This design was run with modified .lib files in place of the original ASAP7 PDK's. Gate delays, capacitances and power were changed (see the excerpt below), so these are not the results of the original ASAP7. The PDK's .lef, .gds and wire RC files are unchanged.

===== src/rtl/addsub_pkg.sv =====
// Shared definitions for the multi-limb add/subtract engine.
package addsub_pkg;

  localparam logic MODE_ADD = 1'b0;
  localparam logic MODE_SUB = 1'b1;

  // IDLE: the next accepted limb is limb 0. BUSY: limbs 1..NLIMBS-1.
  typedef enum logic {
    IDLE,
    BUSY
  } state_t;

  // Bits needed to count limbs 0..n-1, never less than one.
  function automatic int clog2(input int n);
    int w;
    w = 1;
    while ((1 << w) < n) w++;
    return w;
  endfunction

endpackage


===== src/rtl/addsub_limb.sv =====
// Combinational WIDTH-bit add/subtract slice with carry-in. Subtraction is
// done as a + ~b + cin, so the caller supplies the inverted borrow as cin.
module addsub_limb #(
  parameter int WIDTH = 8
) (
  input  logic [WIDTH-1:0] a,
  input  logic [WIDTH-1:0] b,
  input  logic             cin,
  input  logic             sub,
  output logic [WIDTH-1:0] sum,
  output logic             cout_raw,
  output logic             msb_cin
);

  logic [WIDTH-1:0] b_eff;

  // Operand conditioning, full-width sum, and recovery of the MSB carry-in.
  always_comb begin
    b_eff             = sub ? ~b : b;
    {cout_raw, sum}   = {1'b0, a} + {1'b0, b_eff} + (WIDTH + 1)'(cin);
    // The carry entering the top bit is whatever makes a^b^carry equal sum.
    msb_cin           = a[WIDTH-1] ^ b_eff[WIDTH-1] ^ sum[WIDTH-1];
  end

endmodule


===== src/rtl/addsub_multilimb.sv =====
// Sequential multi-precision add/subtract: one little-endian limb per accepted
// beat, carry/borrow chained through a register, one registered result limb out.
module addsub_multilimb
  import addsub_pkg::*;
#(
  parameter int WIDTH  = 8,
  parameter int NLIMBS = 4
) (
  input  logic             CLK,
  input  logic             ASYNCRESETN,
  input  logic             I_VALID,
  output logic             I_READY,
  input  logic [WIDTH-1:0] I0,
  input  logic [WIDTH-1:0] I1,
  input  logic             CIN,
  input  logic             SUB,
  output logic             O_VALID,
  input  logic             O_READY,
  output logic [WIDTH-1:0] O,
  output logic             O_LAST,
  output logic             COUT,
  output logic             V
);

  localparam int            CW       = clog2(NLIMBS);
  localparam logic [CW-1:0] LAST_IDX = CW'(NLIMBS - 1);

  state_t           state_q, state_d;
  logic [CW-1:0]    cnt_q, cnt_d;
  logic             carry_q, carry_d;
  logic             mode_q, mode_d;

  logic             accept;
  logic             is_first;
  logic             is_last;
  logic             mode_eff;
  logic             c_in;
  logic [WIDTH-1:0] sum;
  logic             cout_raw;
  logic             msb_cin;

  // A single output register: room exists when it is empty or being drained.
  assign I_READY  = !O_VALID || O_READY;
  assign accept   = I_VALID && I_READY;
  assign is_first = (state_q == IDLE);
  // The counter sits at 0 in IDLE, so this also covers NLIMBS == 1.
  assign is_last  = (cnt_q == LAST_IDX);
  // Mode and carry come from the ports on limb 0, from the registers after.
  assign mode_eff = is_first ? SUB : mode_q;
  assign c_in     = is_first ? ((SUB == MODE_SUB) ? !CIN : CIN) : carry_q;

  addsub_limb #(.WIDTH(WIDTH)) u_limb (
    .a        (I0),
    .b        (I1),
    .cin      (c_in),
    .sub      (mode_eff),
    .sum      (sum),
    .cout_raw (cout_raw),
    .msb_cin  (msb_cin)
  );

  // Operation state: phase, limb counter, chained carry and latched mode.
  always_ff @(posedge CLK or negedge ASYNCRESETN) begin
    if (!ASYNCRESETN) begin
      state_q <= IDLE;
      cnt_q   <= '0;
      carry_q <= 1'b0;
      mode_q  <= MODE_ADD;
    end else begin
      // NOTE: clocked blocks use <= so every register samples pre-edge values.
      state_q <= state_d;
      cnt_q   <= cnt_d;
      carry_q <= carry_d;
      mode_q  <= mode_d;
    end
  end

  // Next-state logic: advance only on an accepted limb, otherwise hold.
  always_comb begin
    // NOTE: defaults first so no path leaves a variable unassigned (no latch).
    state_d = state_q;
    cnt_d   = cnt_q;
    carry_d = carry_q;
    mode_d  = mode_q;
    if (accept) begin
      mode_d  = mode_eff;
      carry_d = cout_raw;
      if (is_last) begin
        state_d = IDLE;
        cnt_d   = '0;
      end else begin
        state_d = BUSY;
        cnt_d   = cnt_q + CW'(1);
      end
    end
  end

  // Result register: load on accept, empty when drained, else hold stable.
  always_ff @(posedge CLK or negedge ASYNCRESETN) begin
    if (!ASYNCRESETN) begin
      // NOTE: data fields are reset too so O reads 0 out of reset; bulk storage
      // such as a RAM would normally be left unreset.
      O_VALID <= 1'b0;
      O       <= '0;
      O_LAST  <= 1'b0;
      COUT    <= 1'b0;
      V       <= 1'b0;
    end else if (accept) begin
      O_VALID <= 1'b1;
      O       <= sum;
      O_LAST  <= is_last;
      COUT    <= is_last && (mode_eff == MODE_SUB ? !cout_raw : cout_raw);
      V       <= is_last && (msb_cin ^ cout_raw);
    end else if (O_READY) begin
      O_VALID <= 1'b0;
    end
  end

endmodule


===== config.mk =====
export PLATFORM = asap7
export DESIGN_NAME = addsub_multilimb
export DESIGN_NICKNAME = d
export VERILOG_FILES = /design/src/rtl/addsub_pkg.sv /design/src/rtl/addsub_limb.sv /design/src/rtl/addsub_multilimb.sv
export SDC_FILE = /design/constraint.sdc
export NUM_CORES = 1
export LEC_CHECK = 0
export ABC_AREA = 1
export BC_NLDM_LIB_FILES = /design/modified/asap7sc7p5t_AO_RVT_FF_nldm_211120.lib /design/modified/asap7sc7p5t_INVBUF_RVT_FF_nldm_220122.lib /design/modified/asap7sc7p5t_OA_RVT_FF_nldm_211120.lib /design/modified/asap7sc7p5t_SIMPLE_RVT_FF_nldm_211120.lib /design/modified/asap7sc7p5t_SEQ_RVT_FF_nldm_220123.lib
export BUFFER_PORTS_ARGS = -buffer_cell BUFx2_ASAP7_75t_R
export CORE_ASPECT_RATIO = 0.7
export CORE_MARGIN = 1.2
export CORE_UTILIZATION = 60
export CORNER = BC
export DETAILED_ROUTE_END_ITERATION = 7
export PLACE_DENSITY = 0.88
export SYNTH_ARGS = -nofsm -noshare
export SYNTH_HDL_FRONTEND = slang
export SYNTH_SLANG_ARGS = --single-unit

===== constraint.sdc =====
# times in ps, capacitances in fF
create_clock -name CLK -period 425 [get_ports CLK]
set_input_delay 63.75 -clock CLK [delete_from_list [all_inputs] [get_ports CLK]]
set_output_delay 63.75 -clock CLK [all_outputs]
set_load 5 [all_outputs]

===== asap7_excerpts/config.mk =====
# From asap7/config.mk (excerpt)
# The design's config.mk overrides what is set with ?=.
export DONT_USE_CELLS          = *x1p*_ASAP7* *xp*_ASAP7*
export DONT_USE_CELLS          += SDF* ICG*
export MIN_ROUTING_LAYER       ?= M2
export MIN_CLK_ROUTING_LAYER   ?= M4
export MAX_ROUTING_LAYER       ?= M7

===== asap7_excerpts/tech.lef =====
# From asap7/lef/asap7_tech_1x_201209.lef (excerpt)
LAYER M1
  TYPE ROUTING ;
  DIRECTION VERTICAL ;
  PITCH 0.036 ;
  WIDTH 0.018 ;
END M1
LAYER M2
  TYPE ROUTING ;
  DIRECTION HORIZONTAL ;
  WIDTH 0.018 ;
  PITCH 0.045 0.036 ;
END M2
LAYER M3
  TYPE ROUTING ;
  DIRECTION VERTICAL ;
  PITCH 0.036 ;
  WIDTH 0.018 ;
END M3
LAYER M4
  TYPE ROUTING ;
  DIRECTION HORIZONTAL ;
  PITCH 0.048 ;
  WIDTH 0.024 ;
END M4
LAYER M5
  TYPE ROUTING ;
  DIRECTION VERTICAL ;
  PITCH 0.048 ;
  WIDTH 0.024 ;
END M5
LAYER M6
  TYPE ROUTING ;
  DIRECTION HORIZONTAL ;
  PITCH 0.064 ;
  WIDTH 0.032 ;
END M6
LAYER M7
  TYPE ROUTING ;
  DIRECTION VERTICAL ;
  PITCH 0.064 ;
  WIDTH 0.032 ;
  TYPE ROUTING ;
  DIRECTION VERTICAL ;
END M7
# From asap7/lef/asap7sc7p5t_28_R_1x_220121a.lef (excerpt)
SITE asap7sc7p5t
  CLASS CORE ;
  SIZE 0.054 BY 0.270 ;
END asap7sc7p5t

===== asap7_excerpts/setRC.tcl =====
# From asap7/setRC.tcl (excerpt)
# Resistance in kohm and capacitance in fF, per um of wire. Final timing uses extracted values instead.
set_layer_rc -layer M2 -resistance 4.62311E-02 -capacitance 1.84542E-01
set_layer_rc -layer M3 -resistance 3.63251E-02 -capacitance 1.53955E-01
set_layer_rc -layer M4 -resistance 2.03083E-02 -capacitance 1.89434E-01
set_layer_rc -layer M5 -resistance 1.93005E-02 -capacitance 1.71593E-01
set_layer_rc -layer M6 -resistance 1.18619E-02 -capacitance 1.76146E-01
set_layer_rc -layer M7 -resistance 1.25311E-02 -capacitance 1.47030E-01
set_wire_rc -signal -resistance 3.23151E-02 -capacitance 1.73323E-01
set_wire_rc -clock -resistance 5.13971E-02 -capacitance 1.44549E-01

===== asap7_excerpts/modified/cells.lib =====
/* modified .lib: these are not the original PDK's values */
/* Excerpt of the modified library that the flow read. Cells: for some kinds of gate, the type with
   the most instances after synthesis of the first run. It also covers part of the worst setup path
   after synthesis of the first run. Delay tables are given for some arcs of that path, cut to the
   rows and columns near its slews and loads. Of an arc's conditions, only those that set its delay
   on the path are kept. The other tables are samples, cut to their first index points. All files
   have the units and conditions of the first. Other cells, attributes and tables are omitted. */
/* /design/modified/asap7sc7p5t_AO_RVT_FF_nldm_211120.lib (modified) */
library (asap7sc7p5t_AO_RVT_FF_nldm_211120) {
  delay_model : table_lookup;
  capacitive_load_unit (1,ff);
  leakage_power_unit : "1pW";
  time_unit : "1ps";
  voltage_unit : "1V";
  nom_voltage : 0.77;
  lu_table_template (delay_template_7x7_x1) {
    variable_1 : input_net_transition;
    variable_2 : total_output_net_capacitance;
  }
  cell (AO21x1_ASAP7_75t_R) {
    area : 0.08748;
    leakage_power () {
      value : 53.3098;
    }
    pin (Y) {
      direction : output;
      function : "(A1 * A2) + (B)";
    }
    pin (A1) {
      direction : input;
      capacitance : 0.725409;
    }
    pin (A2) {
      direction : input;
      capacitance : 0.741982;
    }
    pin (B) {
      direction : input;
      capacitance : 0.742322;
    }
  }
  cell (AOI21x1_ASAP7_75t_R) {
    area : 0.11664;
    pin (Y) {
      direction : output;
      function : "(!A1 * !B) + (!A2 * !B)";
      timing () {
        related_pin : "A2";
        timing_sense : negative_unate;
        timing_type : combinational;
        cell_rise (delay_template_7x7_x1) {
          index_1 ("20, 40, 80");
          index_2 ("0.72, 1.44, 2.88, 5.76");
          values ( \
            "6.45655, 7.78671, 10.2254, 14.7272", \
            "8.04401, 9.65545, 12.4931, 17.5213", \
            "10.3714, 12.411, 15.9617, 21.9764" \
          );
        }
      }
    }
    pin (A1) {
      direction : input;
      capacitance : 1.45055;
    }
    pin (A2) {
      direction : input;
      capacitance : 1.27503;
    }
    pin (B) {
      direction : input;
      capacitance : 1.4527;
    }
  }
}
/* /design/modified/asap7sc7p5t_INVBUF_RVT_FF_nldm_220122.lib (modified) */
library (asap7sc7p5t_INVBUF_RVT_FF_nldm_211120) {
  lu_table_template (delay_template_7x7_x1) {
    variable_1 : input_net_transition;
    variable_2 : total_output_net_capacitance;
  }
  power_lut_template (power_template_7x7_x1) {
    variable_1 : input_transition_time;
    variable_2 : total_output_net_capacitance;
  }
  cell (BUFx6f_ASAP7_75t_R) {
    area : 0.1458;
    leakage_power () {
      value : 237.446;
    }
    pin (Y) {
      direction : output;
      function : "A";
      timing () {
        related_pin : "A";
        timing_sense : positive_unate;
        timing_type : combinational;
        cell_rise (delay_template_7x7_x1) {
          index_1 ("5, 10, 20");
          index_2 ("2.88, 5.76");
          values ( \
            "7.49033, 8.62846", \
            "8.54598, 9.67835", \
            "10.2446, 11.3901" \
          );
        }
      }
    }
    pin (A) {
      direction : input;
      capacitance : 1.39982;
    }
  }
  cell (INVx1_ASAP7_75t_R) {
    area : 0.04374;
    leakage_power () {
      value : 26.7453;
    }
    pin (Y) {
      direction : output;
      function : "!A";
      timing () {
        related_pin : "A";
        timing_sense : negative_unate;
        timing_type : combinational;
        cell_rise (delay_template_7x7_x1) {
          index_1 ("5, 10, 20");
          index_2 ("0.72, 1.44, 2.88");
          values ( \
            "4.01549, 5.54232, 8.53211", \
            "5.15819, 6.84248, 9.8188", \
            "6.77535, 9.01259, 12.538" \
          );
        }
      }
      internal_power () {
        related_pin : "A";
        rise_power (power_template_7x7_x1) {
          index_1 ("5, 10, 20");
          index_2 ("0.72, 1.44");
          values ( \
            "0.173287, 0.178469", \
            "0.166845, 0.169964", \
            "0.169095, 0.170314" \
          );
        }
      }
    }
    pin (A) {
      direction : input;
      capacitance : 0.758925;
    }
  }
}
/* /design/modified/asap7sc7p5t_OA_RVT_FF_nldm_211120.lib (modified) */
library (asap7sc7p5t_OA_RVT_FF_nldm_211120) {
  lu_table_template (delay_template_7x7_x1) {
    variable_1 : input_net_transition;
    variable_2 : total_output_net_capacitance;
  }
  power_lut_template (power_template_7x7_x1) {
    variable_1 : input_transition_time;
    variable_2 : total_output_net_capacitance;
  }
  cell (OAI21x1_ASAP7_75t_R) {
    area : 0.11664;
    leakage_power () {
      value : 77.8384;
    }
    pin (Y) {
      direction : output;
      function : "(!A1 * !A2) + (!B)";
      timing () {
        related_pin : "A2";
        timing_sense : negative_unate;
        timing_type : combinational;
        cell_fall (delay_template_7x7_x1) {
          index_1 ("5, 10, 20, 40");
          index_2 ("0.72, 1.44, 2.88");
          values ( \
            "3.37739, 4.19391, 5.79464", \
            "3.87194, 4.74258, 6.35179", \
            "4.60106, 5.58481, 7.35135", \
            "5.59262, 6.80785, 8.89828" \
          );
        }
      }
      internal_power () {
        related_pin : "B";
        when : "(!A1 * A2)";
        rise_power (power_template_7x7_x1) {
          index_1 ("5, 10");
          index_2 ("0.72, 1.44");
          values ( \
            "0.300382, 0.30619", \
            "0.293423, 0.296928" \
          );
        }
      }
    }
    pin (A1) {
      direction : input;
      capacitance : 1.18964;
    }
    pin (A2) {
      direction : input;
      capacitance : 1.03576;
    }
    pin (B) {
      direction : input;
      capacitance : 1.32373;
    }
  }
}
/* /design/modified/asap7sc7p5t_SIMPLE_RVT_FF_nldm_211120.lib (modified) */
library (asap7sc7p5t_SIMPLE_RVT_FF_nldm_250407) {
  lu_table_template (delay_template_7x7) {
    variable_1 : input_net_transition;
    variable_2 : total_output_net_capacitance;
  }
  cell (AND2x2_ASAP7_75t_R) {
    area : 0.08748;
    cell_leakage_power : 87.7339;
    leakage_power () {
      value : 87.7339;
    }
    pin (Y) {
      direction : output;
      function : "(A * B)";
      timing () {
        related_pin : "A";
        timing_sense : positive_unate;
        timing_type : combinational;
        cell_rise (delay_template_7x7) {
          index_1 ("5, 10, 20");
          index_2 ("1.44, 2.88");
          values ( \
            "13.9268, 16.3115", \
            "14.8564, 17.2388", \
            "16.5154, 18.9104" \
          );
        }
      }
    }
    pin (A) {
      direction : input;
      capacitance : 0.571182;
    }
    pin (B) {
      direction : input;
      capacitance : 0.582781;
    }
  }
  cell (FAx1_ASAP7_75t_R) {
    area : 0.20412;
    cell_leakage_power : 110.527;
    leakage_power () {
      value : 110.527;
    }
    pin (CON) {
      direction : output;
      function : "(!A * !B) + (!A * !CI) + (!B * !CI)";
      timing () {
        related_pin : "B";
        timing_sense : negative_unate;
        timing_type : combinational;
        when : "(!A * CI)";
        cell_rise (delay_template_7x7) {
          index_1 ("40, 80");
          index_2 ("1.44, 2.88");
          values ( \
            "27.9312, 35.5116", \
            "36.1167, 45.8715" \
          );
        }
      }
    }
    pin (SN) {
      direction : output;
      function : "(A * B * !CI) + (A * !B * CI) + (!A * B * CI) + (!A * !B * !CI)";
    }
    pin (A) {
      direction : input;
      capacitance : 2.30891;
    }
    pin (B) {
      direction : input;
      capacitance : 2.53344;
    }
    pin (CI) {
      direction : input;
      capacitance : 1.86596;
    }
  }
  cell (NAND2x1_ASAP7_75t_R) {
    area : 0.08748;
    cell_leakage_power : 40.8928;
    leakage_power () {
      value : 40.8928;
    }
    pin (Y) {
      direction : output;
      function : "(!A) + (!B)";
      timing () {
        related_pin : "A";
        timing_sense : negative_unate;
        timing_type : combinational;
        cell_rise (delay_template_7x7) {
          index_1 ("5, 10, 20");
          index_2 ("0.72, 1.44, 2.88");
          values ( \
            "8.06514, 10.1475, 14.1953", \
            "9.76974, 11.8645, 15.9399", \
            "12.7861, 15.2785, 19.5146" \
          );
        }
      }
    }
    pin (A) {
      direction : input;
      capacitance : 1.03582;
    }
    pin (B) {
      direction : input;
      capacitance : 1.03733;
    }
  }
  cell (NOR2x1_ASAP7_75t_R) {
    area : 0.08748;
    cell_leakage_power : 42.2031;
    leakage_power () {
      value : 42.2031;
    }
    pin (Y) {
      direction : output;
      function : "(!A * !B)";
    }
    pin (A) {
      direction : input;
      capacitance : 0.91513;
    }
    pin (B) {
      direction : input;
      capacitance : 0.92752;
    }
  }
  cell (NOR2x2_ASAP7_75t_R) {
    area : 0.1458;
    pin (Y) {
      direction : output;
      function : "(!A * !B)";
      timing () {
        related_pin : "B";
        timing_sense : negative_unate;
        timing_type : combinational;
        cell_fall (delay_template_7x7) {
          index_1 ("20, 40, 80");
          index_2 ("2.88, 5.76, 11.52");
          values ( \
            "8.66475, 11.8101, 17.0092", \
            "10.9876, 15.0997, 21.5427", \
            "14.0947, 19.5173, 28.0185" \
          );
        }
      }
    }
    pin (A) {
      direction : input;
      capacitance : 1.77098;
    }
    pin (B) {
      direction : input;
      capacitance : 1.87033;
    }
  }
  cell (NOR3x1_ASAP7_75t_R) {
    area : 0.16038;
    pin (Y) {
      direction : output;
      function : "(!A * !B * !C)";
      timing () {
        related_pin : "C";
        timing_sense : negative_unate;
        timing_type : combinational;
        cell_fall (delay_template_7x7) {
          index_1 ("40, 80");
          index_2 ("1.44, 2.88");
          values ( \
            "15.5921, 18.9685", \
            "20.611, 24.9544" \
          );
        }
      }
    }
    pin (A) {
      direction : input;
      capacitance : 1.20559;
    }
    pin (B) {
      direction : input;
      capacitance : 1.17305;
    }
    pin (C) {
      direction : input;
      capacitance : 1.14005;
    }
  }
  cell (TIEHIx1_ASAP7_75t_R) {
    area : 0.04374;
    cell_leakage_power : 0.536205;
    leakage_power () {
      value : 0.536205;
    }
    pin (H) {
      direction : output;
      function : "1";
    }
  }
  cell (XNOR2x2_ASAP7_75t_R) {
    area : 0.16038;
    cell_leakage_power : 69.4643;
    leakage_power () {
      value : 69.4643;
    }
    pin (Y) {
      direction : output;
      function : "(A * B) + (!A * !B)";
      timing () {
        related_pin : "B";
        timing_sense : non_unate;
        timing_type : combinational;
        cell_rise (delay_template_7x7) {
          index_1 ("10, 20, 40");
          index_2 ("1.44, 2.88");
          values ( \
            "15.6586, 17.2902", \
            "17.5553, 19.1858", \
            "20.1485, 21.7807" \
          );
        }
      }
    }
    pin (A) {
      direction : input;
      capacitance : 0.919904;
    }
    pin (B) {
      direction : input;
      capacitance : 0.862189;
    }
  }
}
/* /design/modified/asap7sc7p5t_SEQ_RVT_FF_nldm_220123.lib (modified) */
library (asap7sc7p5t_SEQ_RVT_FF_nldm_220123) {
  lu_table_template (delay_template_7x7) {
    variable_1 : input_net_transition;
    variable_2 : total_output_net_capacitance;
  }
  power_lut_template (passive_power_template_7x1) {
    variable_1 : input_transition_time;
  }
  cell (DFFASRHQNx1_ASAP7_75t_R) {
    area : 0.37908;
    leakage_power () {
      value : 116.309;
    }
    pin (QN) {
      direction : output;
      function : "IQN";
      timing () {
        related_pin : "CLK";
        timing_sense : non_unate;
        timing_type : rising_edge;
        cell_rise (delay_template_7x7) {
          index_1 ("5, 10");
          index_2 ("0.72, 1.44");
          values ( \
            "35.4661, 38.8568", \
            "36.9206, 40.321" \
          );
        }
      }
    }
    pin (CLK) {
      direction : input;
      capacitance : 0.548436;
      internal_power () {
        when : "(!D * !RESETN * !SETN * !QN)";
        rise_power (passive_power_template_7x1) {
          index_1 ("5, 10, 20");
          values ( \
            "0.257565, 0.253838, 0.250228" \
          );
        }
      }
    }
    pin (D) {
      direction : input;
      capacitance : 0.679538;
    }
    pin (RESETN) {
      direction : input;
      capacitance : 0.875171;
    }
    pin (SETN) {
      direction : input;
      capacitance : 1.26926;
    }
    ff (IQN,IQNN) {
      clear : "!SETN";
      clocked_on : "CLK";
      next_state : "!D";
      preset : "!RESETN";
    }
  }
}

(results with the modified .lib)
# Cells and area after synthesis of the first run, for the excerpt's cell types
[synth_cells_by_type] cell="INVx1" n=36 area_um2=1.575
[synth_cells_by_type] cell="OAI21x1" n=28 area_um2=3.266
[synth_cells_by_type] cell="DFFASRHQNx1" n=17 area_um2=6.444
[synth_cells_by_type] cell="NOR2x1" n=15 area_um2=1.312
[synth_cells_by_type] cell="AO21x1" n=14 area_um2=1.225
[synth_cells_by_type] cell="AOI21x1" n=11 area_um2=1.283
[synth_cells_by_type] cell="NOR2x2" n=10 area_um2=1.458
[synth_cells_by_type] cell="NAND2x1" n=5 area_um2=0.437
[synth_cells_by_type] cell="XNOR2x2" n=4 area_um2=0.642
[synth_cells_by_type] cell="FAx1" n=3 area_um2=0.612
[synth_cells_by_type] cell="AND2x2" n=3 area_um2=0.262
[synth_cells_by_type] cell="NOR3x1" n=2 area_um2=0.321
[synth_cells_by_type] cell="BUFx6f" n=1 area_um2=0.146
[synth_cells_by_type] cell="TIEHIx1" n=1 area_um2=0.044
[synth_cells_by_type] cell="other types (11)" n=18 area_um2=2.377
[synth_cells_by_type] cell="total" n=168 area_um2=21.403

# Cell delays on the worst setup path before layout of the first run
# OpenSTA, ideal clock, no wires.
[synth_launch] kind="input -> register" port_arrival_ps=63.8
[synth_arcs] cell="NOR2x2" pins="A->Y" edge_in_out="fall->rise" in_slew_ps=0.0 load_cap_fF=11.18 cell_delay_ps=13.7
[synth_arcs] cell="NOR2x2" pins="B->Y" edge_in_out="rise->fall" in_slew_ps=26.9 load_cap_fF=5.53 cell_delay_ps=12.7
[synth_arcs] cell="XNOR2x2" pins="B->Y" edge_in_out="fall->rise" in_slew_ps=16.9 load_cap_fF=2.53 cell_delay_ps=18.2
[synth_arcs] cell="FAx1" pins="B->CON" edge_in_out="rise->fall" in_slew_ps=8.7 load_cap_fF=0.76 cell_delay_ps=12.8
[synth_arcs] cell="INVx1" pins="A->Y" edge_in_out="fall->rise" in_slew_ps=17.9 load_cap_fF=1.86 cell_delay_ps=9.6
[synth_arcs] cell="FAx1" pins="CI->CON" edge_in_out="rise->fall" in_slew_ps=12.1 load_cap_fF=4.04 cell_delay_ps=25.8
[synth_arcs] cell="FAx1" pins="B->CON" edge_in_out="fall->rise" in_slew_ps=44.5 load_cap_fF=2.42 cell_delay_ps=34.2
[synth_arcs] cell="NOR3x1" pins="C->Y" edge_in_out="rise->fall" in_slew_ps=46.1 load_cap_fF=2.20 cell_delay_ps=18.2
[synth_arcs] cell="AOI21x1" pins="A2->Y" edge_in_out="fall->rise" in_slew_ps=20.2 load_cap_fF=1.90 cell_delay_ps=8.6
[synth_arcs] cell="OAI21x1" pins="A2->Y" edge_in_out="rise->fall" in_slew_ps=11.1 load_cap_fF=2.83 cell_delay_ps=6.4
[synth_arcs] cell="XOR2x1" pins="B->Y" edge_in_out="fall->fall" in_slew_ps=9.6 load_cap_fF=1.04 cell_delay_ps=12.7
[synth_arcs] cell="OAI21x1" pins="A2->Y" edge_in_out="fall->rise" in_slew_ps=7.9 load_cap_fF=0.68 cell_delay_ps=4.5
[synth_capture] arrival_time_ps=241.1 required_ps=410.9 path_slack_ps=169.8

(results with the modified .lib)
==> results of run 1 <==
## area by class of cell
cell class                 count  area share (%)
tap                           34            3.87
multi-input combinational    109            50.3
clock inverter                 1           0.228
tie                           17            2.90
sequential                    17            25.1
inverter                      39            7.00
timing repair buffer          34            9.67
clock buffer                   3           0.853
## worst min-delay path by stage
stage,slack [ps],end,startpoint,cells after the start
floorplan,36,carry_q,carry_q,2
global placement,38,O[7],O[7],2
detailed placement,38,O[7],O[7],2
CTS,38,O[7],O[7],2
global route,39,O[3],ASYNCRESETN,1
finish,38,O[3],ASYNCRESETN,1
## layout by cell type (no fill, tap or decap), types with 4 or more instances in the layout
master,instances
AO21x1,14
AOI21x1,11
BUFx2,37
DFFASRHQNx1,17
INVx1,36
NAND2x1,5
NOR2x1,15
NOR2x2,10
OAI21x1,28
TIEHIx1,17
XNOR2x2,4
## flip-flops by register name, indices dropped and copies added, names as in the netlist
name     cells
O            8
cnt_q        2
COUT         1
O_LAST       1
O_VALID      1
V            1
carry_q      1
mode_q       1
state_q      1
## through the flow
| step | util, % | total power, W | cell area [µm²] | hold slack, ps | std cells |
|---|---|---|---|---|---|
| floorplan | - | 0.000428 | 22.1 | 35.9 | 184 |
| global placement | 78.1 | 0.000475 | 25.4 | 37.6 | 250 |
| detailed placement | 78.1 | 0.000483 | 25.4 | 38.2 | 250 |
| CTS | 78.9 | 0.000516 | 25.6 | 38.2 | 254 |
| global route | 78.9 | 0.000535 | 25.6 | 38.6 | 254 |
| finish | 78.9 | 0.000514 | 25.6 | 37.8 | 254 |
## routing by layer
layer	wire length (µm)	part of all wire (%)	track usage [%]	vias to the layer above
M1	-	-	-	598
M2	137	35	15.2	835
M3	198	51	16.1	88
M4	41	10	3.11	20
M5	15	3.8	1.42	0
M6	0	0	0	0
M7	0	0	0	-
## logic make-up (layout without fill, tap and decap cells)
kind of cell             after synthesis  after routing  share of synthesized area [%]
AO/OA/AOI/OAI                         58             58                           30.1
XOR/XNOR                              11             11                           8.51
adder cells (fa/ha/maj)                3              3                           2.86
buffers and inverters                 41             77                           9.40
flip-flops                            17             17                           30.1
other                                  1             17                          0.204
AND/OR/NAND/NOR                       37             37                           18.8
## power by group through the flow
stage               registers, W  logic, W  clock network (W)
floorplan              0.0000926  0.000336                  0
global placement       0.0000996  0.000375                  0
detailed placement      0.000100  0.000383                  0
CTS                    0.0000993  0.000384          0.0000328
global route            0.000101  0.000399          0.0000347
finish                 0.0000995  0.000382          0.0000330
==> impl_metrics.toml, run 1 <==
[cts]
cts_setup_buffers = 0
root_buffer = "BUFx2"
ctsHoldBuffers = 0
cts_max_level = 1
cts_tree = "done"
cts_resized = 0
cts_buffers = 3
clk_pin_slew_ps = 17
clkLatencyLatePin_ps = 23
ctsLongestPathBuffers = 2
cts_sinks = 17

[sta]
setup_violations = 0
fin_ws_ps = 132
fmax_mhz = 3410
hold_viol = 0
worst_slew_pin_slew_ps = 69.7
slew_viol_final = 0
slew_headroom_pct = 78.2
fin_worst_skew_ps = 2.02
post-route-period-util_pct = 68.9
setup_tns_ps = 0
period_minus_slack_ps = 293
rsz0062_at_grt = "false"

[worst_setup_path]
cpPeakStageDelay_ps = 69
endpoint_kind = "flip-flop"
timing.rr.start = "state_q"
rrSetupSlack_ps = 132
crit_chain = "NOR2x2 -> NOR2x2 -> XNOR2x2 -> FAx1 -> INVx1 -> FAx1 -> FAx1 -> NOR3x1 -> AOI21x1 -> OAI21x1 -> XOR2x1 -> OAI21x1"
cp.depth = 12
crit_fanout = 10
worst-r2r-cell-count = 12
cp_num_buf_inv = 1
reg2reg_to = "V"
critPathCapture = "V"
critPathKind = "reg -> reg"
start_kind = "flip-flop"
crit_required_ps = 435
cp_slowest_cell = "DFFASRHQNx1"
crit_start = "state_q"
cp_top_family = "adder cells"
crit_top_cell = "FAx1"
crit_arrival_ps = 303

[finish]
fill_cells = 164
multi_input_area_um2 = 12.9
nets = 246
areaGrowthSynthToFinish_pct = 19.8
seq_area_um2 = 6.44
drive_above_1_share_pct = 30.0
antennaDiodeCount = 0

[yosys]
synth_ff_type = "DFFASRHQNx1"
ys_warn_count = 1
syn_inst = 168
synth_top_cell_by_area = "DFFASRHQNx1"
postSynthRegisterBits = 17
synth.most_common_cell = "INVx1"
yosys.area.top_type_share_pct = 30.1
synth_common_cells = "INVx1, OAI21x1, DFFASRHQNx1"
synth_cell_types = 25
ys_seq_area_share_pct = 30.1
ys_top_cells_by_area = "DFFASRHQNx1, OAI21x1, INVx1, NOR2x2, NOR2x1"
syn_avg_cell_area_um2 = 0.127
synth_area_um2 = 21.4
async_flop_share_pct = 100

[detailed_routing]
drc = 0
vias = 1541
wl_per_cell_um = 1.54
wl_um = 392
first_iter_violations = 34
final_antenna_net_count = 0
drtPass1Iterations = 3
vias_per_cell = 6.07

[placed_design]
portBuffers = 34
hpwlAfterDp_um = 344
dp_slack_ps = 136
gp_congestion = 0.530

[power_and_ir_drop]
p_seq_share_pct = 19.3
p_switching_w = 0.000285
p_leak_nw = 9.56
powerDensity_nw_per_um2 = 20100
peakVddDrop_mv = 4.41
netSwitchingFraction_pct = 55.5
intPower_w = 0.000229
comb_power_share_pct = 74.2
p_clk_share_pct = 6.4

[die]
die_h_um = 7.40
dieArea_um2 = 70.6
io_pins = 35
rows = 17
start_util_pct = 65.9
core_um2 = 32.5
die_w_um = 9.54

[run]
cap_violations = 0

[global_routing]
grt_use_total_pct = 7.40
grt_pass1_vias = 1499
grt_pass1_wl_um = 653
grt_max_degree = 18
grt.overflow.total = 0

[status]
status = "finished, final reports clean"

[worst_hold_path]
min_path_type = "in -> async"
No activity file was read; power rests on OpenSTA's default activity.
==> run 2, diff against run 1 <==
--- a/config.mk
+++ b/config.mk
@@ -10,10 +10,10 @@
 export BUFFER_PORTS_ARGS = -buffer_cell BUFx2_ASAP7_75t_R
 export CORE_ASPECT_RATIO = 0.7
 export CORE_MARGIN = 1.2
-export CORE_UTILIZATION = 60
+export CORE_UTILIZATION = 55
 export CORNER = BC
 export DETAILED_ROUTE_END_ITERATION = 7
-export PLACE_DENSITY = 0.88
+export PLACE_DENSITY = 0.82
 export SYNTH_ARGS = -nofsm -noshare
 export SYNTH_HDL_FRONTEND = slang
 export SYNTH_SLANG_ARGS = --single-unit
==> constraint.sdc (replaced) <==
# times in ps, capacitances in fF
create_clock -name CLK -period 275 [get_ports CLK]
set_input_delay 41.25 -clock CLK [delete_from_list [all_inputs] [get_ports CLK]]
set_output_delay 41.25 -clock CLK [all_outputs]
set_load 5 [all_outputs]
(results with the modified .lib)
==> run 2 against run 1 <==
Effect of this change: non-clock buffer count up 3; sequential share of layout area shrank 0.32 points; register-to-register slack got worse by 120 ps; via count rose by 0.78%; critical endpoint is now O[5].
==> impl_metrics.toml, run 2 (synthesis results as in run 1) <==
[status]
status = "finished, final reports clean"

[placed_design]
gp_congestion = 0.524
portBuffers = 34
hpwlAfterDp_um = 344
dp_cells = 255
dp_slack_ps = 19.1

[detailed_routing]
drc = 0
drtPass1Iterations = 2
vias = 1553
first_iter_violations = 21
wl_um = 403
final_antenna_net_count = 0
wl_per_cell_um = 1.56
vias_per_cell = 6.00

[worst_hold_path]
min_path_type = "in -> async"

[global_routing]
grt_pass1_vias = 1569
grt_pass1_wl_um = 699
grt.overflow.total = 0
grt_max_degree = 18
grt_use_total_pct = 7.09

[sta]
post-route-period-util_pct = 94.5
fin_ws_ps = 15.1
rsz0062_at_grt = "false"
period_minus_slack_ps = 260
setup_tns_ps = 0
slew_headroom_pct = 77.9
worst_slew_pin_slew_ps = 70.7
setup_violations = 0
slew_viol_final = 0
hold_slack_ps = 15.9
fmax_mhz = 3850
hold_viol = 0
fin_worst_skew_ps = 2.28

[worst_setup_path]
critPathKind = "reg -> reg"
endpoint_kind = "flip-flop"
start_kind = "flip-flop"
crit_required_ps = 284
crit_arrival_ps = 269
crit_fanout = 5

[cts]
cts_sinks = 17
cts_setup_buffers = 0
clk_pin_slew_ps = 17
root_buffer = "BUFx2"
cts_resized = 0
ctsHoldBuffers = 0
ctsLongestPathBuffers = 2
clkLatencyLatePin_ps = 23
cts_tree = "done"
cts_buffers = 3
cts_max_level = 1

[finish]
final_common_cell = "BUFx2"
antennaDiodeCount = 0
drive_above_1_share_pct = 30.9
largest_reg_flops = 8
final_cells = 259
top_regs = "O x8, cnt_q x2"
largest-register = "O"
final_cell_mix = "BUFx2, INVx1, OAI21x1"
nets = 249
areaGrowthSynthToFinish_pct = 21.3

[die]
io_pins = 35
core_um2 = 36.0
die_h_um = 7.62
dieArea_um2 = 75.1
die_w_um = 9.86
rows = 18
start_util_pct = 59.5

[power_and_ir_drop]
p_leak_nw = 9.78
powerDensity_nw_per_um2 = 31100
peakVddDrop_mv = 7.58

[run]
cap_violations = 0
[run 2: layout make-up]
cell class              instances  area (µm²)
clock buffers                   4       0.292
fillers                       186        9.99
inverters                      39        1.79
multi-input cells             109        12.9
flip-flops and latches         17        6.44
well taps                      36        1.05
tie cells                      17       0.744
repair buffers                 37        2.74
[run 2: path summary, 6_finish.rpt]
kind,start,end,slack (ps),cells past startpoint
setup / recovery,mode_q,O[5],15,12
hold / removal,ASYNCRESETN,O[3],16,1
setup reg to reg,mode_q,O[5],15,12
hold reg to reg,O[7],O[7],38,2
max in group asynchronous,ASYNCRESETN,O[5],247,1
min in group CLK,I_VALID,COUT,27,3
[run 2: stage by stage]
| step | power [W] | util [%] | cell area, µm² |
|---|---|---|---|
| floorplan | 0.000662 | - | 22.1 |
| finish | 0.000808 | 72.2 | 26.0 |
| global placement | 0.000746 | 71.4 | 25.7 |
| CTS | 0.000812 | 72.2 | 26.0 |
| global route | 0.000845 | 72.2 | 26.0 |
| detailed placement | 0.000759 | 71.4 | 25.7 |
[run 2: report_power, final]
group	internal, W	total [W]	switching (W)	leakage [nW]
registers	0.000118	0.000144	0.0000260	1.19
clock network	0.0000214	0.0000538	0.0000324	0.158
logic	0.000228	0.000610	0.000382	8.43
total	0.000367	0.000808	0.000441	9.78
[run 2: worst max-delay path, cell delays in order, from the launching register on]
cell and delay, ps:
DFFASRHQNx1 52, INVx1 12, NOR2x2 8, NOR2x2 11, XNOR2x2 21, FAx1 16
INVx1 9, FAx1 37, FAx1 35, NOR3x1 14, AOI21x1 7, XNOR2x2 15
AO21x1 8
[run 2: metal layers]
layer	part of all wire, %	wire length, µm	up-vias	track usage (%)
M5	6.9	28	0	3.25
M4	8.9	36	21	2.18
M3	47	189	86	13.5
M1	-	-	605	-
M6	0	0	0	0
M2	37	149	841	15.7
M7	0	0	-	0
==> run 3, diff against run 2 <==
--- a/config.mk
+++ b/config.mk
@@ -13,7 +13,9 @@
 export CORE_UTILIZATION = 55
 export CORNER = BC
 export DETAILED_ROUTE_END_ITERATION = 7
-export PLACE_DENSITY = 0.82
+export PLACE_DENSITY = 0.83
 export SYNTH_ARGS = -nofsm -noshare
 export SYNTH_HDL_FRONTEND = slang
+export SYNTH_HIERARCHICAL = 1
+export SYNTH_MINIMUM_KEEP_SIZE = 0
 export SYNTH_SLANG_ARGS = --single-unit
(results with the modified .lib)
==> run 3 against run 2 <==
Effect of this change: clock power down 2%; critical endpoint is now V; combinational power up 5.4%; first-iteration DRC count is 62% lower; highest routed layer unchanged; critical path type unchanged.
==> impl_metrics.toml, run 3 <==
[finish]
antennaDiodeCount = 0
top_regs = "O x8, cnt_q x2"
largest_reg_flops = 8
nets = 225
fill_cells = 181
final_common_cell = "BUFx2"
largest-register = "O"
final_cell_mix = "BUFx2, INVx1, NOR2x1"
final_core_util_pct = 73.0
drive_above_1_share_pct = 39.5
areaGrowthSynthToFinish_pct = 21.3

[detailed_routing]
wl_per_cell_um = 1.47
wl_um = 345
vias = 1312
vias_per_cell = 5.61
drtPass1Iterations = 2
final_antenna_net_count = 0
first_iter_violations = 8
drc = 0

[power_and_ir_drop]
p_leak_nw = 8.60
powerDensity_nw_per_um2 = 36000
power_w = 0.000852
peakVddDrop_mv = 6.89

[cts]
clk_pin_slew_ps = 16
cts_max_level = 1
cts_sinks = 17
ctsLongestPathBuffers = 2
clkLatencyLatePin_ps = 22
cts_resized = 0
cts_tree = "done"
root_buffer = "BUFx2"
cts_buffers = 3
cts_setup_buffers = 0
ctsHoldBuffers = 0

[yosys]
synth.most_common_cell = "INVx1"
syn_inst = 148
synth_comb_area_leader = "simple AND/OR/NAND/NOR gates"
postSynthRegisterBits = 17
yosys.area.top_type_share_pct = 33.0
synth_area_um2 = 19.5
ys_seq_area_share_pct = 33.0
synth_adder_area_share_pct = 2.76
synth_common_cells = "INVx1, NOR2x1, XOR2x2"
async_flop_share_pct = 100
ys_warn_count = 33
syn_avg_cell_area_um2 = 0.132
synth_ff_type = "DFFASRHQNx1"
synth_top_cell_by_area = "DFFASRHQNx1"
synth_xor_area_share_pct = 18.3
ys_top_cells_by_area = "DFFASRHQNx1, XOR2x2, NOR2x1, INVx1, OAI21x1"
synth_cell_types = 26
yosys.area_share.simple_pct = 18.7
synth-compound-area-share_pct = 18.1

[sta]
period_minus_slack_ps = 238
fmax_mhz = 4200
slew_viol_final = 0
setup_violations = 0
rsz0062_at_grt = "false"
post-route-period-util_pct = 86.6
hold_slack_ps = 16.2
fin_worst_skew_ps = 2.19
slew_headroom_pct = 86.3
hold_viol = 0
worst_slew_pin_slew_ps = 44.0
setup_tns_ps = 0

[worst_setup_path]
crit_arrival_ps = 249
crit_fanout = 6
crit_required_ps = 286
critPathKind = "reg -> reg"
endpoint_kind = "flip-flop"
start_kind = "flip-flop"

[status]
status = "finished, final reports clean"

[die]
die_w_um = 9.52
io_pins = 35
start_util_pct = 60.2
core_um2 = 32.5
dieArea_um2 = 70.3
die_h_um = 7.39
rows = 17

[global_routing]
grt_use_total_pct = 6.68
grt.overflow.total = 0
grt_pass1_vias = 1332
grt_max_degree = 22
grt_pass1_wl_um = 581

[placed_design]
gp_congestion = 0.494
hpwlAfterDp_um = 291
portBuffers = 34

[run]
cap_violations = 0

[worst_hold_path]
min_path_type = "in -> async"
[run 3: changes by cell type in the layout (fill, tap and decap cells not counted), sizes merged, moves of 3 or more]
cell / before / now
OAI21: 28 / 8
XOR2: 6 / 20
INV: 39 / 30
AOI21: 11 / 4
NAND2: 6 / 9
NOR2: 25 / 28
XNOR2: 5 / 2
[run 3: area by class of cell]
cell class / instances / area (µm²) / area share [%]
timing repair buffer: 35 / 2.57 / 10.8
tie: 17 / 0.744 / 3.14
clock buffer: 4 / 0.292 / 1.23
multi-input combinational: 97 / 11.3 / 47.6
tap: 34 / 0.991 / 4.18
inverter: 30 / 1.39 / 5.84
sequential: 17 / 6.44 / 27.2
[run 3: kinds of logic after synthesis]
logic type                 Yosys count
AOI/OAI and AO/OA                   33
xor gates and xnor gates            22
adders and majority gates            3
buffers and inverters               33
DFF                                 17
other                                1
and+or+nand+nor                     39
[run 3: metal layers]
| metal | wire length (µm) | global-route usage, % | up-vias |
|---|---|---|---|
| M1 | - | - | 523 |
| M2 | 123 | 13.5 | 691 |
| M3 | 163 | 13.5 | 74 |
| M4 | 37 | 2.94 | 24 |
| M5 | 22 | 2.84 | 0 |
| M6 | 0 | 0 | 0 |
| M7 | 0 | 0 | - |
[run 3: report_power, final]
group          internal, W  switching [W]  total (W)
combinational     0.000292       0.000351   0.000643
clock            0.0000214      0.0000312  0.0000526
sequential        0.000121      0.0000355   0.000157
[run 3: final timing paths]
path                              from  depth (start not counted)  slack (ps)       to
min in group CLK               I_VALID                          3          29  O_VALID
hold / removal             ASYNCRESETN                          1          16  O_VALID
hold reg to reg                 O_LAST                          2          40   O_LAST
setup / recovery               state_q                         13          37        V
setup reg to reg               state_q                         13          37        V
max in group asynchronous  ASYNCRESETN                          1         246     O[5]
[run 3: metrics by stage]
stage | setup WS, ps | cells | instance area, µm²
finish | 36.9 | 234 | 23.7
global route | 26.4 | 234 | 23.7
CTS | 35.5 | 234 | 23.7
detailed placement | 38.8 | 230 | 23.4
global placement | 47.4 | 230 | 23.4
floorplan | 41.2 | 164 | 20.2
[run 3: worst max-delay path: stages, from the launching register on]
cell,delay (ps)
DFFASRHQNx1,57
INVx1,13
NOR2x1,8
NOR2x1,8
XOR2x2,16
FAx1,17
INVx1,14
FAx1,24
NOR2x1,12
AOI21x1,8
OAI21x1,5
AO21x1,14
XOR2x2,18
AO22x1,9
